File: src/rtl/ram_burst_pkg.sv
// Shared definitions for the RAM burst reader.
// Contents: burst FSM state type, output buffer depth, length saturation
// helper for a given RAM address width.
package ram_burst_pkg;

  typedef enum logic [1:0] {
    IDLE  = 2'd0,
    RUN   = 2'd1,
    DRAIN = 2'd2
  } state_t;

  localparam int unsigned BUF_DEPTH = 2;

  localparam int unsigned DEF_ADDR_WIDTH = 4;
  localparam int unsigned MAX_LEN = 2 ** DEF_ADDR_WIDTH;

  // Largest burst length for a RAM of 2**aw words.
  function automatic int unsigned max_len(input int unsigned aw);
    return 32'd1 << aw;
  endfunction

endpackage

File: src/rtl/stream_skid_fifo.sv
// Small FIFO holding stream bytes between the RAM read port and the
// valid/ready output.
// Ports:
//   clk, rst            clock, asynchronous active-high reset
//   push, push_data     write one entry
//   pop                 remove the head entry
//   head_data           current head entry
//   occupancy           number of stored entries
//   full, empty         occupancy flags
module stream_skid_fifo #(
  parameter int unsigned DATA_WIDTH = 8,
  parameter int unsigned DEPTH      = 2
) (
  input  logic                          clk,
  input  logic                          rst,
  input  logic                          push,
  input  logic [DATA_WIDTH-1:0]         push_data,
  input  logic                          pop,
  output logic [DATA_WIDTH-1:0]         head_data,
  output logic [$clog2(DEPTH+1)-1:0]    occupancy,
  output logic                          full,
  output logic                          empty
);

  localparam int unsigned PTR_W = (DEPTH > 1) ? $clog2(DEPTH) : 1;
  localparam int unsigned OCC_W = $clog2(DEPTH + 1);

  logic [DATA_WIDTH-1:0] mem [DEPTH];
  logic [PTR_W-1:0]      wr_ptr;
  logic [PTR_W-1:0]      rd_ptr;
  logic [OCC_W-1:0]      count;

  function automatic logic [PTR_W-1:0] ptr_next(input logic [PTR_W-1:0] p);
    return (p == PTR_W'(DEPTH - 1)) ? '0 : p + PTR_W'(1);
  endfunction

  always_ff @(posedge clk or posedge rst) begin
    if (rst) begin
      wr_ptr <= '0;
      rd_ptr <= '0;
      count  <= '0;
      for (int unsigned i = 0; i < DEPTH; i++) begin
        mem[i] <= '0;
      end
    end else begin
      if (push) begin
        mem[wr_ptr] <= push_data;
        wr_ptr      <= ptr_next(wr_ptr);
      end
      if (pop) begin
        rd_ptr <= ptr_next(rd_ptr);
      end
      case ({push, pop})
        2'b10:   count <= count + OCC_W'(1);
        2'b01:   count <= count - OCC_W'(1);
        default: count <= count;
      endcase
    end
  end

  assign head_data = mem[rd_ptr];
  assign occupancy = count;
  assign full      = (count == OCC_W'(DEPTH));
  assign empty     = (count == '0);

  a_no_overflow: assert property (@(posedge clk) disable iff (rst)
    !(push && full && !pop));
  a_no_underflow: assert property (@(posedge clk) disable iff (rst)
    !(pop && empty));

endmodule

File: src/rtl/ram_burst_reader.sv
// Reads a burst of consecutive bytes from a block RAM with a 1-cycle
// registered read port and presents them as a valid/ready byte stream.
// Ports:
//   clk, rst                    clock, asynchronous active-high reset
//   start, start_addr, length   burst command (sampled in IDLE only)
//   busy, done                  burst in progress / completion pulse
//   mem_r_enable, mem_r_addr    RAM read request
//   mem_r_data                  RAM read data (cycle after request)
//   m_valid, m_ready, m_data,   output byte stream
//   m_last
module ram_burst_reader
  import ram_burst_pkg::*;
#(
  parameter int unsigned ADDR_WIDTH = 4,
  parameter int unsigned DATA_WIDTH = 8
) (
  input  logic                  clk,
  input  logic                  rst,
  input  logic                  start,
  input  logic [ADDR_WIDTH-1:0] start_addr,
  input  logic [ADDR_WIDTH:0]   length,
  output logic                  busy,
  output logic                  done,
  output logic                  mem_r_enable,
  output logic [ADDR_WIDTH-1:0] mem_r_addr,
  input  logic [DATA_WIDTH-1:0] mem_r_data,
  output logic                  m_valid,
  input  logic                  m_ready,
  output logic [DATA_WIDTH-1:0] m_data,
  output logic                  m_last
);

  localparam int unsigned LEN_W = ADDR_WIDTH + 1;
  localparam logic [LEN_W-1:0] LEN_MAX = LEN_W'(max_len(ADDR_WIDTH));
  localparam int unsigned OCC_W = $clog2(BUF_DEPTH + 1);

  state_t               state;
  state_t               state_next;
  logic [ADDR_WIDTH-1:0] rd_ptr;
  logic [LEN_W-1:0]     issue_cnt;
  logic [LEN_W-1:0]     out_cnt;
  logic [LEN_W-1:0]     len_sat;
  logic                 inflight;
  logic                 done_q;
  logic                 done_next;
  logic                 issue;
  logic                 pop;
  logic                 accept;
  logic [OCC_W-1:0]     occ;
  logic [OCC_W:0]       pending;
  logic                 fifo_full;
  logic                 fifo_empty;

  // Credit check: buffered plus in-flight bytes, less the byte leaving this
  // cycle, must leave room for the byte requested now.
  always_comb begin
    len_sat    = (length > LEN_MAX) ? LEN_MAX : length;
    pop        = m_valid & m_ready;
    pending    = (OCC_W+1)'(occ) + (OCC_W+1)'(inflight);
    issue      = (state == RUN) && (issue_cnt != '0) &&
                 (pending < ((OCC_W+1)'(BUF_DEPTH) + (OCC_W+1)'(pop)));
    accept     = (state == IDLE) && start && (len_sat != '0);
    state_next = state;
    done_next  = 1'b0;
    case (state)
      IDLE: begin
        if (start) begin
          if (len_sat != '0) state_next = RUN;
          else               done_next  = 1'b1;
        end
      end
      RUN: begin
        if (issue && issue_cnt == LEN_W'(1)) state_next = DRAIN;
      end
      DRAIN: begin
        if (pop && out_cnt == LEN_W'(1)) begin
          state_next = IDLE;
          done_next  = 1'b1;
        end
      end
      default: state_next = IDLE;
    endcase
  end

  always_ff @(posedge clk or posedge rst) begin
    if (rst) begin
      state  <= IDLE;
      done_q <= 1'b0;
    end else begin
      state  <= state_next;
      done_q <= done_next;
    end
  end

  always_ff @(posedge clk or posedge rst) begin
    if (rst) begin
      rd_ptr    <= '0;
      issue_cnt <= '0;
      out_cnt   <= '0;
      inflight  <= 1'b0;
    end else begin
      inflight <= issue;
      if (accept) begin
        rd_ptr    <= start_addr;
        issue_cnt <= len_sat;
        out_cnt   <= len_sat;
      end else begin
        if (issue) begin
          rd_ptr    <= rd_ptr + ADDR_WIDTH'(1);
          issue_cnt <= issue_cnt - LEN_W'(1);
        end
        if (pop) begin
          out_cnt <= out_cnt - LEN_W'(1);
        end
      end
    end
  end

  stream_skid_fifo #(
    .DATA_WIDTH (DATA_WIDTH),
    .DEPTH      (BUF_DEPTH)
  ) u_buf (
    .clk       (clk),
    .rst       (rst),
    .push      (inflight),
    .push_data (mem_r_data),
    .pop       (pop),
    .head_data (m_data),
    .occupancy (occ),
    .full      (fifo_full),
    .empty     (fifo_empty)
  );

  assign busy         = (state != IDLE);
  assign done         = done_q;
  assign mem_r_enable = issue;
  assign mem_r_addr   = rd_ptr;
  assign m_valid      = !fifo_empty;
  assign m_last       = m_valid && (out_cnt == LEN_W'(1));

endmodule

File: config.mk
export PLATFORM = asap7
export DESIGN_NAME = ram_burst_reader
export DESIGN_NICKNAME = d
export VERILOG_FILES = /design/src/rtl/ram_burst_pkg.sv /design/src/rtl/stream_skid_fifo.sv /design/src/rtl/ram_burst_reader.sv
export SDC_FILE = /design/constraint.sdc
export NUM_CORES = 1
export LEC_CHECK = 0
export ABC_AREA = 0
export BUFFER_PORTS_ARGS = -buffer_cell BUFx4_ASAP7_75t_R
export CAP_MARGIN = 20
export CORE_MARGIN = 3
export CORE_UTILIZATION = 45
export CORNER = TC
export DETAILED_ROUTE_END_ITERATION = 10
export PLACE_DENSITY_LB_ADDON = 0.15
export SLEW_MARGIN = 20
export SYNTH_ARGS = -nofsm -noshare
export SYNTH_HDL_FRONTEND = slang
export SYNTH_SLANG_ARGS = --single-unit
File: constraint.sdc
# times in ps, capacitances in fF
create_clock -name clk -period 710 [get_ports clk]
set_input_delay 35.5 -clock clk [delete_from_list [all_inputs] [get_ports clk]]
set_output_delay 35.5 -clock clk [all_outputs]
set_load 2 [all_outputs]
Yosys cells after proc, flatten, opt, wreduce, memory -nomap -nowiden
Cells that the tools add are included.
Storage, ports and cells
  flip-flop bits (word level): 38
  input port bits: 21
  word-level logic and storage cells: 81
Cells by class
  $add $sub $neg: 9
  order comparisons: 5
  eq/ne operators: 10
  muxes and demuxes: 25
  bitwise logic cells: 3
  reduce and logical (&&, ||, !) cells: 18
Operators with widths (number)
  $mux W8: 4
  $mux W5: 5
  $bwmux W16: 1
  $eq A5 B1 Y1 const B: 2
  $reduce_bool A5 Y1: 2
  $sub A5 B1 Y5 const B: 2
  $demux W8 S1: 1
  $logic_and A1 B1 Y1: 8
  $mux W2: 4
  $mux W4: 2
  $reduce_bool A2 Y1: 4
  $pmux W2 S3: 1
  $gt A5 B5 Y1 const B: 1
  $mux W1: 5
  $add A4 B1 Y4 const B: 1
  $eq A2 B1 Y1 const B: 2
  $eq A2 B2 Y1 const B: 2
  $ge A2 B2 Y1 const B: 2
  $logic_not A2 Y1: 2
  $ne A2 B1 Y1 const B: 2
  $ne A2 B2 Y1 const B: 2
  $not A1 Y2: 2
  $pmux W2 S2: 1
  $reduce_and A4 Y1: 1
  10 further kinds: 11

Longest topological paths before layout
Gate-level depths: netlist of the first run.
  word-level depth: 9
  gate-level depth with buffers: 7

Hierarchy
Synthesis of the first run repeated with hierarchy kept, for this count alone.
Unflattened totals
  cells, all modules: 219
  area, all modules: 31.828 um^2
Modules (own cells, without submodules)
  ram_burst_reader: times used 1, cells each 119, area each 16.475 um^2, seq. area each 6.823 um^2
  stream_skid_fifo: times used 1, cells each 100, area each 15.353 um^2, seq. area each 7.582 um^2

Least setup slack after synthesis of the first run
OpenSTA, ideal clock, no wires.
  path kind: flip-flop to flip-flop
  start: register state[1]
  end: register issue_cnt[3]
  data arrival time: 213.7 ps
  required time: 688.5 ps
  setup slack: 474.9 ps
  cell stages (with the launch flop): 6
  period minus slack after synthesis: 235.1 ps
  cells stage by stage: DFFASRHQNx1 > AND3x1 > BUFx2 > AND3x1 > AO21x1 > AO32x1
Between the ends
  word-level cells in the longest chain between the ends: 4
  elaborated cells between the ends (all ways): 8
  those cells by class: 1 x eq/ne; 1 x mux; 6 x reduce/logical
RTL lines
  from (decl): RTL line ram_burst_reader.sv:37  | state_t state;
  from (signal assigned): RTL line ram_burst_reader.sv:90  | state <= state_next;
  $eq A2 B1 Y1 / $logic_not A2 Y1 (equally long branches): RTL line ram_burst_reader.sv:60, ram_burst_reader.sv:62
  $logic_and A1 B1 Y1, on equally long branches (2 in a row): RTL line ram_burst_reader.sv:60, ram_burst_reader.sv:62
  $reduce_bool A2 Y1 (no line) / $mux W5 (equally long branches)
  to (signal assigned): RTL line ram_burst_reader.sv:105  | issue_cnt <= len_sat;
  to (signal assigned): RTL line ram_burst_reader.sv:110  | issue_cnt <= issue_cnt - LEN_W'(1);
  to (decl): RTL line ram_burst_reader.sv:40  | logic [LEN_W-1:0] issue_cnt;
Several ways; a longest one is shown, not always the timed one.
A chain may end at the register's enable or synchronous reset.

Final worst setup path of the first run
  start: register u_buf.count[0], in the netlist u_buf.occupancy[0]
  end: output mem_r_enable
Between the ends
  word-level cells in the longest chain between the ends: 6
  elaborated cells between the ends (all ways): 7
  those cells by class: 2 x add/sub; 1 x order compare; 1 x bitwise; 3 x reduce/logical
RTL lines
  from (decl): RTL line stream_skid_fifo.sv:31  | logic [OCC_W-1:0] count;
  from (signal assigned): RTL line stream_skid_fifo.sv:54  | 2'b10: count <= count + OCC_W'(1);
  from (signal assigned): RTL line stream_skid_fifo.sv:55  | 2'b01: count <= count - OCC_W'(1);
  from (signal assigned): RTL line stream_skid_fifo.sv:56  | default: count <= count;
  $logic_not A2 Y1: RTL line stream_skid_fifo.sv:64  | assign empty = (count == '0);
  $logic_not A1 Y1: RTL line ram_burst_reader.sv:138  | assign m_valid = !fifo_empty;
  $and A1 B1 Y1: RTL line ram_burst_reader.sv:58  | pop = m_valid & m_ready;
  $add A2 B1 Y3: RTL line ram_burst_reader.sv:61  | (pending < ((OCC_W+1)'(BUF_DEPTH) + (OCC_W+1)'(pop)));
  $lt A3 B3 Y1 *: RTL line ram_burst_reader.sv:61
  $logic_and A1 B1 Y1 *: RTL line ram_burst_reader.sv:60  | issue = (state == RUN) && (issue_cnt != '0) &&
  to (decl): RTL line ram_burst_reader.sv:24  | output logic mem_r_enable,
Mark *: on every way between the ends. The rest lies on a longest branch, timed or not.

==> metrics.txt, run 1 <==
status finished clean; clk_skew 5.70 ps; CTS tree built; setup TNS 0 ps; Wirelength per Cell approximately 1.8 µm; HP Start start_addr[0]; standard-cell rows 30; first-pass GRT wire length slightly above 1000 µm; crit path max fanout 17; CTS Buf Count 5; critical path class flop to output port; DRT iter0 DRCs 32; Hold WS between 5 and 6 ps; unrepaired setup endpoints after global routing no; Static Leak 25.1 nW; port buffer count 37; fraction of registers with async set/reset 100%; overall power ~0.00040 W; R2R cell count 4; Ports 38; Power Dens Cells a little over 10000 nW/µm²; final core occ approximately 57%; Final GP Congestion roughly 0.51; Hold Path Sink mem_r_addr[0]$_DFFE_PP0P_; WP data required slightly below 700 ps; reg2reg start u_buf.occupancy[0]$_DFFE_PP0P_; Hold Vio Cnt, Final 0; final instance area just under 40 µm²; Synth Register Bits 38; core footprint between 60 and 70 µm²; largest family of logic cells by synthesized area simple AND/OR/NAND/NOR gates; Worst setup EP type output port; Max stage delay on crit path approximately 100 ps; post-detail-place hpwl between 400 and 500 µm; Post-DRT Antenna Nets 0; Clock Sinks 38; DR pass1 iterations 4; HP Class input port to flop; Area after DPL ~38 µm²; largest net degree at the start of global routing 39; DIE WIDTH 14.5 µm; adder-cell share of the synthesized area 0%; post-DR vias/cell approximately 6.3; RR Endpoint issue_cnt[1]$_DFFE_PP0P_; CP Data Arrival Time 351 ps; Max Freq between 2 and 3 GHz; Synth Area per Inst between 0.1 and 0.15 µm²; hold depth 2; Max Slew Vio Count 0; clk buf depth 2; Starting Density between 40% and 50%; die area approximately 210 µm²; post-synth cell types 35; period utilization a little over half; vias in the first global route 1964; simple-gate share of the synthesized area 23.1%; H-tree Lvls 2; Root Buffer BUFx2; ys flop type DFFASRHQNx1; relative slew slack 47.5%; Die Ht roughly 14 µm; # nets final 313; part of the Yosys area used for sequential elements 44.8%; via count between 2k and 2.5k; Area growth, synth to finish 20.8%; crit start category flop; area of the multi-input gates between 10 and 15 µm²; clock latency on the worst-skew pair 55 ps; Synth Cell Area 32.2 µm²; gr usage total 3.71%; diode count 0; # fillers 376; critical-path cell list AO31x2, AND4x1, AND2x4, BUFx4; Ys Warns 1; # DRC 0; Worst-path clk slew 40 ps; xor/xnor share of the synthesized area approximately 3.5%; Setup Buffers After CTS 0; Tmin final 386 ps; Worst Tran Pin Value 168 ps; register area ~14 µm²; global route overflow 0; share of layout cells above drive strength 1 ~34%; Final Setup Violations 0; Max VDD drop ~2.3 mV; compound-gate portion of the synthesized area between 10% and 20%; highest-delay cell along the critical path AND4x1; cells after synthesis 218; maxcap violations 0; Total Wirelength 634 µm; FF-to-FF setup slack ~400 ps
==> final cells by class <==
type,instances,share of cell area [%]
sequential,38,37.1
clock buffer,5,0.938
multi-input combinational,138,38.4
tie,38,4.28
tap,60,4.50
inverter,27,3.04
clock inverter,3,0.638
timing repair buffer,44,11.1
==> how the worst max path moves through the flow <==
stage	startpoint	end	slack, ps
finish	u_buf.occupancy[0]$_DFFE_PP0P_	mem_r_enable	324
global route	u_buf.occupancy[0]$_DFFE_PP0P_	mem_r_enable	310
CTS	u_buf.occupancy[0]$_DFFE_PP0P_	mem_r_enable	321
detailed placement	u_buf.occupancy[0]$_DFFE_PP0P_	mem_r_enable	391
global placement	u_buf.occupancy[0]$_DFFE_PP0P_	mem_r_enable	393
floorplan	state[1]$_DFFE_PP0P_	issue_cnt[3]$_DFFE_PP0P_	475
==> timing repair <==
item,CTS,global route
hold buffers,0,6
hold endpoints to repair,0,10
gates resized for setup,0,0
==> placed cells by master, fill, tap and decap left out, drive strengths merged, types with 4 or more instances in the layout <==
cell       count
AO21          11
OA21          24
TIEHI         38
DFFASRHQN     38
AND4           4
OR3            4
AO32           8
NAND3          4
NAND2         32
XNOR2          6
INV           30
BUF           49
AND2           9
AND3          10
==> critical path, delay by kind of cell, from the launching register on <==
family	cells	cell delay, ps
AOI/OAI and AO/OA	1	31
DFF	1	94
buffers and inverters	1	27
and+or+nand+nor	2	141
==> cells in the mapped netlist, drive strengths merged, types with 6 or more instances <==
| library cell | n | area share, % |
|---|---|---|
| AND2 | 9 | 2.8 |
| AO32 | 8 | 2.9 |
| AND3 | 10 | 2.7 |
| XNOR2 | 6 | 3.0 |
| AO21 | 11 | 3.0 |
| INV | 27 | 3.7 |
| OA21 | 24 | 7.6 |
| BUF | 14 | 5.0 |
| DFFASRHQN | 38 | 45 |
| NAND2 | 32 | 8.7 |
==> logic make-up after synthesis <==
group / count (synthesis)
and+or+nand+nor: 74
other: 1
buffers and inverters: 41
xor gates and xnor gates: 7
AOI/OAI and AO/OA: 57
DFF: 38
==> report_power, final <==
| part | leakage [nW] | total (W) | internal [W] | switching (W) |
|---|---|---|---|---|
| Combinational | 17.7 | 0.000216 | 0.000120 | 0.0000957 |
| Clock | 0.622 | 0.0000321 | 0.00000917 | 0.0000230 |
| Sequential | 6.81 | 0.000149 | 0.000109 | 0.0000393 |
| Total | 25.1 | 0.000396 | 0.000238 | 0.000158 |
==> per-layer routing <==
| layer | wire, µm | GRT usage (%) | vias to the layer above |
|---|---|---|---|
| M1 | - | - | 845 |
| M2 | 239 | 7.77 | 1223 |
| M3 | 299 | 6.96 | 117 |
| M4 | 64 | 1.98 | 27 |
| M5 | 30 | 1.44 | 0 |
| M6 | 0 | 0 | 0 |
| M7 | 0 | 0 | - |
==> flip-flops by register name (all words and copies together) (netlist names) <==
name / count
done: 1
inflight: 1
issue_cnt: 5
mem_r_addr: 4
out_cnt: 5
state: 2
u_buf.mem: 16
u_buf.occupancy: 2
u_buf.rd_ptr: 1
u_buf.wr_ptr: 1
==> stage by stage <==
step | cells | setup WS (ps)
floorplan | 255 | 475
CTS | 347 | 321
detailed placement | 339 | 391
finish | 353 | 324
global route | 353 | 310
global placement | 339 | 393
Note: power is estimated with default switching activity, not from simulation.
==> inputs of run 2 (changes only) <==
==> constraint.sdc (replaced) <==
# times in ps, capacitances in fF
create_clock -name clk -period 400 [get_ports clk]
set_input_delay 20 -clock clk [delete_from_list [all_inputs] [get_ports clk]]
set_output_delay 20 -clock clk [all_outputs]
set_load 2 [all_outputs]
==> metrics.txt, run 2 (same netlist as run 1, synthesis figures left out) <==
Ports 38 (unchanged); most frequent cells in the layout 38 x DFFASRHQNx1, 38 x TIEHIx1, 37 x BUFx4; dpl cells 339 (unchanged); Max VDD drop 3.99 mV (+77%); R2R cell count 4 (unchanged); global route overflow 0 (unchanged); Hold-fix buffers, CTS 13 (+13); standard-cell rows 30 (unchanged); RR Endpoint issue_cnt[1]$_DFFE_PP0P_; Area growth, synth to finish 22.5%; Gate power share 54.5% (about the same); Max stage delay on crit path 96 ps (-2 ps); clock latency on the worst-skew pair 54 ps (about the same); Worst setup EP type output port; Largest Register u_buf.mem; Power Dens Cells 17900 nW/µm² (+75%); via count 2179 (-1.5%); clock network power share 7.8% (-0.3 points); Root Buffer BUFx2; Wirelength per Cell 1.78 µm (-0.83%); core footprint 68.2 µm² (unchanged); Starting Density 47.1% (unchanged); internal power 0.000427 W (+79%); critical path class flop to output port; Setup Buffers After CTS 0 (unchanged); post-CTS resize count 0 (unchanged); gr usage total 3.69% (-0.013 points); part of the power in registers 37.6% (about the same); Clock Sinks 38 (unchanged); relative slew slack 47.2% (-0.34 points); DR pass1 iterations 2 (-2); # nets final 321 (+2.6%); port buffer count 37 (unchanged); Total Wirelength 643 µm (+1.4%); CTS Buf Count 5 (unchanged); crit path max fanout 17 (unchanged); highest-delay cell along the critical path AND4x1; Net Sw Frac 39.3% (-0.53 points); reg2reg start u_buf.occupancy[0]$_DFFE_PP0P_; share of layout cells above drive strength 1 35.5% (+1.8 points); Post-DRT Antenna Nets 0 (unchanged); CP Data Arrival Time 346 ps (-4 ps); Max Freq between 2 and 3 GHz; largest net degree at the start of global routing 39 (unchanged); setup TNS 0 ps (unchanged); Hold Vio Cnt, Final 0 (unchanged); Tmin final 366 ps; CTS tree built; Static Leak 25.6 nW (+1.9%); Final Setup Violations 0 (unchanged); unrepaired setup endpoints after global routing no; Max Slew Vio Count 0 (unchanged); # DRC 0 (unchanged); DIE WIDTH 14.5 µm (unchanged); critical path buffer and inverter count 1 (unchanged); post-DR vias/cell 6.04 (-3.7%); clk_skew 6.42 ps (+0.727 ps); Worst Tran Pin Value 169 ps (+1.08 ps); period utilization 91.6%; final non-filler cell total 361 (+2.3%); DRT iter0 DRCs 44 (+38%); maxcap violations 0 (unchanged); crit start category flop; first-pass GRT wire length 990 µm (-2.2%); Final GP Congestion 0.516 (+0.39%); Die Ht 14.5 µm (unchanged); Top delay family on crit path simple AND/OR/NAND/NOR gates; HP Class input port to asynchronous set/reset pin; Largest regs u_buf.mem (16), issue_cnt (5), out_cnt (5); critical-path cell list AO31x2, AND4x1, AND2x4, BUFx4; H-tree Lvls 2 (unchanged); clk buf depth 2 (unchanged); FF-to-FF setup slack 90 ps (-308 ps); WP data required 380 ps (-294 ps); status finished clean; Switch Pwr 0.000277 W (+75%); post-detail-place hpwl 484 µm (about the same); max FFs per register 16 (unchanged); die area 209 µm² (unchanged); diode count 0 (unchanged); vias in the first global route 1938 (-1.3%); Worst-path clk slew 34 ps (-6 ps)
[run 2: cell count changes in the layout (fill, tap and decap cells not counted)]
cell   previous run  this run
BUFx2            11        21
INVx4             2         0
[run 2: per-layer routing]
layer	global-route usage, %	up-vias	wire length [µm]	share of wire, %
M1	-	861	-	-
M2	7.89	1185	241	37
M3	6.56	104	291	45
M4	1.87	29	64	10
M5	1.88	0	45	7.0
M6	0	0	0	0
M7	0	-	0	0
[run 2: worst reg2reg max path, stage by stage, from the launching register on]
cell         delay (ps)
DFFASRHQNx1          92
AO31x2               32
AND4x1               96
AND2x4               47
OA211x2              27
[run 2: power groups by stage]
| stage | clock network [W] | registers (W) | logic (W) |
|---|---|---|---|
| 3_5_place_dp | 0 | 0.000269 | 0.000385 |
| 5_1_grt | 0.0000599 | 0.000269 | 0.000405 |
| 3_3_place_gp | 0 | 0.000268 | 0.000383 |
| 6_report | 0.0000552 | 0.000265 | 0.000383 |
| 2_1_floorplan | 0 | 0.000242 | 0.000357 |
| 4_1_cts | 0.0000564 | 0.000265 | 0.000388 |
[run 2: metrics by stage]
step	hold slack (ps)	power (W)	util (%)	cell area [µm²]	setup WS, ps
2_1_floorplan	26.6	0.000599	-	33.8	165
3_3_place_gp	54.0	0.000651	55.4	37.8	96.7
3_5_place_dp	53.9	0.000653	55.4	37.8	95.2
6_report	4.72	0.000703	57.7	39.4	33.7
4_1_cts	1.72	0.000709	57.6	39.3	30.8
5_1_grt	1.78	0.000734	57.7	39.4	19.4
[run 2: area by class of cell]
cell class / count / area [µm²]
tie: 38 / 1.66
inverter: 27 / 1.18
multi-input combinational: 138 / 14.9
timing repair buffer: 52 / 4.88
clock buffer: 7 / 0.510
fill: 395 / 28.8
sequential: 38 / 14.4
clock inverter: 1 / 0.0729
tap: 60 / 1.75
[run 2: worst max path at each step]
stage | from | to | slack, ps | cells after the start
2_1_floorplan | state[1]$_DFFE_PP0P_ | issue_cnt[3]$_DFFE_PP0P_ | 165 | 5
3_3_place_gp | u_buf.occupancy[0]$_DFFE_PP0P_ | mem_r_enable | 97 | 4
3_5_place_dp | u_buf.occupancy[0]$_DFFE_PP0P_ | issue_cnt[1]$_DFFE_PP0P_ | 95 | 4
4_1_cts | u_buf.occupancy[0]$_DFFE_PP0P_ | mem_r_enable | 31 | 4
5_1_grt | u_buf.occupancy[0]$_DFFE_PP0P_ | mem_r_enable | 19 | 4
6_report | u_buf.occupancy[0]$_DFFE_PP0P_ | mem_r_enable | 34 | 4
==> inputs of run 3 (changes only) <==
--- a/config.mk
+++ b/config.mk
@@ -13,6 +13,7 @@
 export CORNER = TC
 export DETAILED_ROUTE_END_ITERATION = 10
 export PLACE_DENSITY_LB_ADDON = 0.15
+export RECOVER_POWER = 50
 export SLEW_MARGIN = 20
 export SYNTH_ARGS = -nofsm -noshare
 export SYNTH_HDL_FRONTEND = slang
==> metrics.txt, run 3 (same netlist as run 1, synthesis figures left out) <==
Clock Sinks 38 (unchanged); vias in the first global route 1938 (unchanged); reg2reg start u_buf.occupancy[0]$_DFFE_PP0P_; internal power 0.000427 W (about the same); Die Ht 14.5 µm (unchanged); Switch Pwr 0.000277 W (+0.10%); largest net degree at the start of global routing 39 (unchanged); Max stage delay on crit path 96 ps (about the same); DR pass1 iterations 2 (unchanged); final setup margin 33.3 ps (-0.394 ps); Tmin final 367 ps (+0.394 ps); CTS tree built; post-detail-place hpwl 484 µm (unchanged); Net Sw Frac 39.3% (about the same); critical path class flop to output port; Static Leak 25.6 nW (-0.13%); unrepaired setup endpoints after global routing no; RR Endpoint issue_cnt[1]$_DFFE_PP0P_; final non-filler cell total 361 (unchanged); Ports 38 (unchanged); Worst setup EP type output port; Max Freq 2.73 GHz (-0.11%); hold depth 3; critical-path cell list AO31x2, AND4x1, AND2x4, BUFx4; FF-to-FF setup slack 89 ps (about the same); DIE WIDTH 14.5 µm (unchanged); post-DR vias/cell 6.07 (+0.64%); die area 209 µm² (unchanged); Gate power share 54.5% (about the same); Root Buffer BUFx2; relative slew slack 47.0% (-0.20 points); # DRC 0 (unchanged); crit path max fanout 17 (unchanged); standard-cell rows 30 (unchanged); most frequent cells in the layout 38 x DFFASRHQNx1, 38 x TIEHIx1, 37 x BUFx4; Wirelength per Cell 1.79 µm (+0.31%); Hold WS 4.83 ps (+0.111 ps); setup TNS 0 ps (unchanged); clk buf depth 2 (unchanged); core footprint 68.2 µm² (unchanged); Max VDD drop 3.99 mV (+0.14%); clock latency on the worst-skew pair 54 ps (about the same); part of the power in registers 37.6% (about the same); Final GP Congestion 0.516 (unchanged); Worst Tran Pin Value 170 ps (+0.630 ps); crit start category flop; Max Slew Vio Count 0 (unchanged); first-pass GRT wire length 990 µm (unchanged); # nets final 321 (unchanged); status finished clean; CP Launch Point u_buf.occupancy[0]$_DFFE_PP0P_; dpl cells 339 (unchanged); Total Wirelength 645 µm (+0.31%); CTS Buf Count 5 (unchanged); via count 2193 (+0.64%); max FFs per register 16 (unchanged); DP Worst Slack 95.2 ps (unchanged); final core occ 57.7% (about the same); R2R cell count 4 (unchanged); Final Setup Violations 0 (unchanged); H-tree Lvls 2 (unchanged); DRT iter0 DRCs 53 (+20%); worst setup path end mem_r_enable; WP data required 380 ps (about the same); Area growth, synth to finish 22.4% (about the same); period utilization 91.7% (+0.099 points); CP Data Arrival Time 347 ps (about the same); HP Class input port to flop; share of layout cells above drive strength 1 35.5% (unchanged); Worst-path clk slew 37 ps (+3 ps); diode count 0 (unchanged); Post-DRT Antenna Nets 0 (unchanged); global route overflow 0 (unchanged); Power Dens Cells 17900 nW/µm² (about the same); Hold Vio Cnt, Final 0 (unchanged); gr usage total 3.69% (unchanged); Largest Register u_buf.mem; Starting Density 47.1% (unchanged); highest-delay cell along the critical path AND4x1; clock network power share 7.8% (about the same); port buffer count 37 (unchanged); Largest regs u_buf.mem (16), issue_cnt (5), out_cnt (5); maxcap violations 0 (unchanged); clk_skew 6.46 ps (+0.0407 ps)
==> run 3: metrics by stage <==
step	total power (W)	area [µm²]
4_1_cts	0.000709	39.3
6_report	0.000704	39.4
3_3_place_gp	0.000651	37.8
5_1_grt	0.000734	39.4
2_1_floorplan	0.000599	33.8
3_5_place_dp	0.000653	37.8
==> run 3: how the worst min path moves through the flow <==
stage                    from                  endpoint  slack [ps]
global route        length[2]  issue_cnt[2]$_DFFE_PP0P_           2
detailed placement  length[2]  issue_cnt[2]$_DFFE_PP0P_          54
CTS                 length[0]    out_cnt[0]$_DFFE_PP0P_           2
global placement    length[2]  issue_cnt[2]$_DFFE_PP0P_          54
floorplan           length[2]  issue_cnt[2]$_DFFE_PP0P_          27
finish              length[2]  issue_cnt[2]$_DFFE_PP0P_           5
==> run 3: final cells by class <==
type	instances	area, µm²
Fill cell	394	28.9
Multi-Input combinational cell	138	14.9
Sequential cell	38	14.4
Timing Repair Buffer	52	4.87
Tap cell	60	1.75
Tie cell	38	1.66
Inverter	27	1.18
Clock buffer	7	0.510
Clock inverter	1	0.0729
==> run 3: repair_timing <==
action                    4_1_cts  5_1_grt
setup buffers                   0        0
resized for setup               0        0
hold buffers                   13        1
hold endpoints to repair       22        1
==> run 3: critical path, delay by kind of cell, from the launching register on <==
family	cells	cell delay, ps
compound gates	1	32
buf+inv	1	27
flops	1	92
simple gates	2	140
==> run 3: per-layer routing <==
| layer | wire length, µm | global-route usage [%] |
|---|---|---|
| M4 | 62 | 1.87 |
| M6 | 0 | 0 |
| M7 | 0 | 0 |
| M3 | 295 | 6.56 |
| M5 | 45 | 1.88 |
| M2 | 241 | 7.89 |
==> run 3: power groups by stage <==
| stage | clock network, W | logic (W) | registers, W |
|---|---|---|---|
| floorplan | 0 | 0.000357 | 0.000242 |
| global placement | 0 | 0.000383 | 0.000268 |
| detailed placement | 0 | 0.000385 | 0.000269 |
| CTS | 0.0000564 | 0.000388 | 0.000265 |
| global route | 0.0000599 | 0.000405 | 0.000270 |
| finish | 0.0000552 | 0.000384 | 0.000265 |
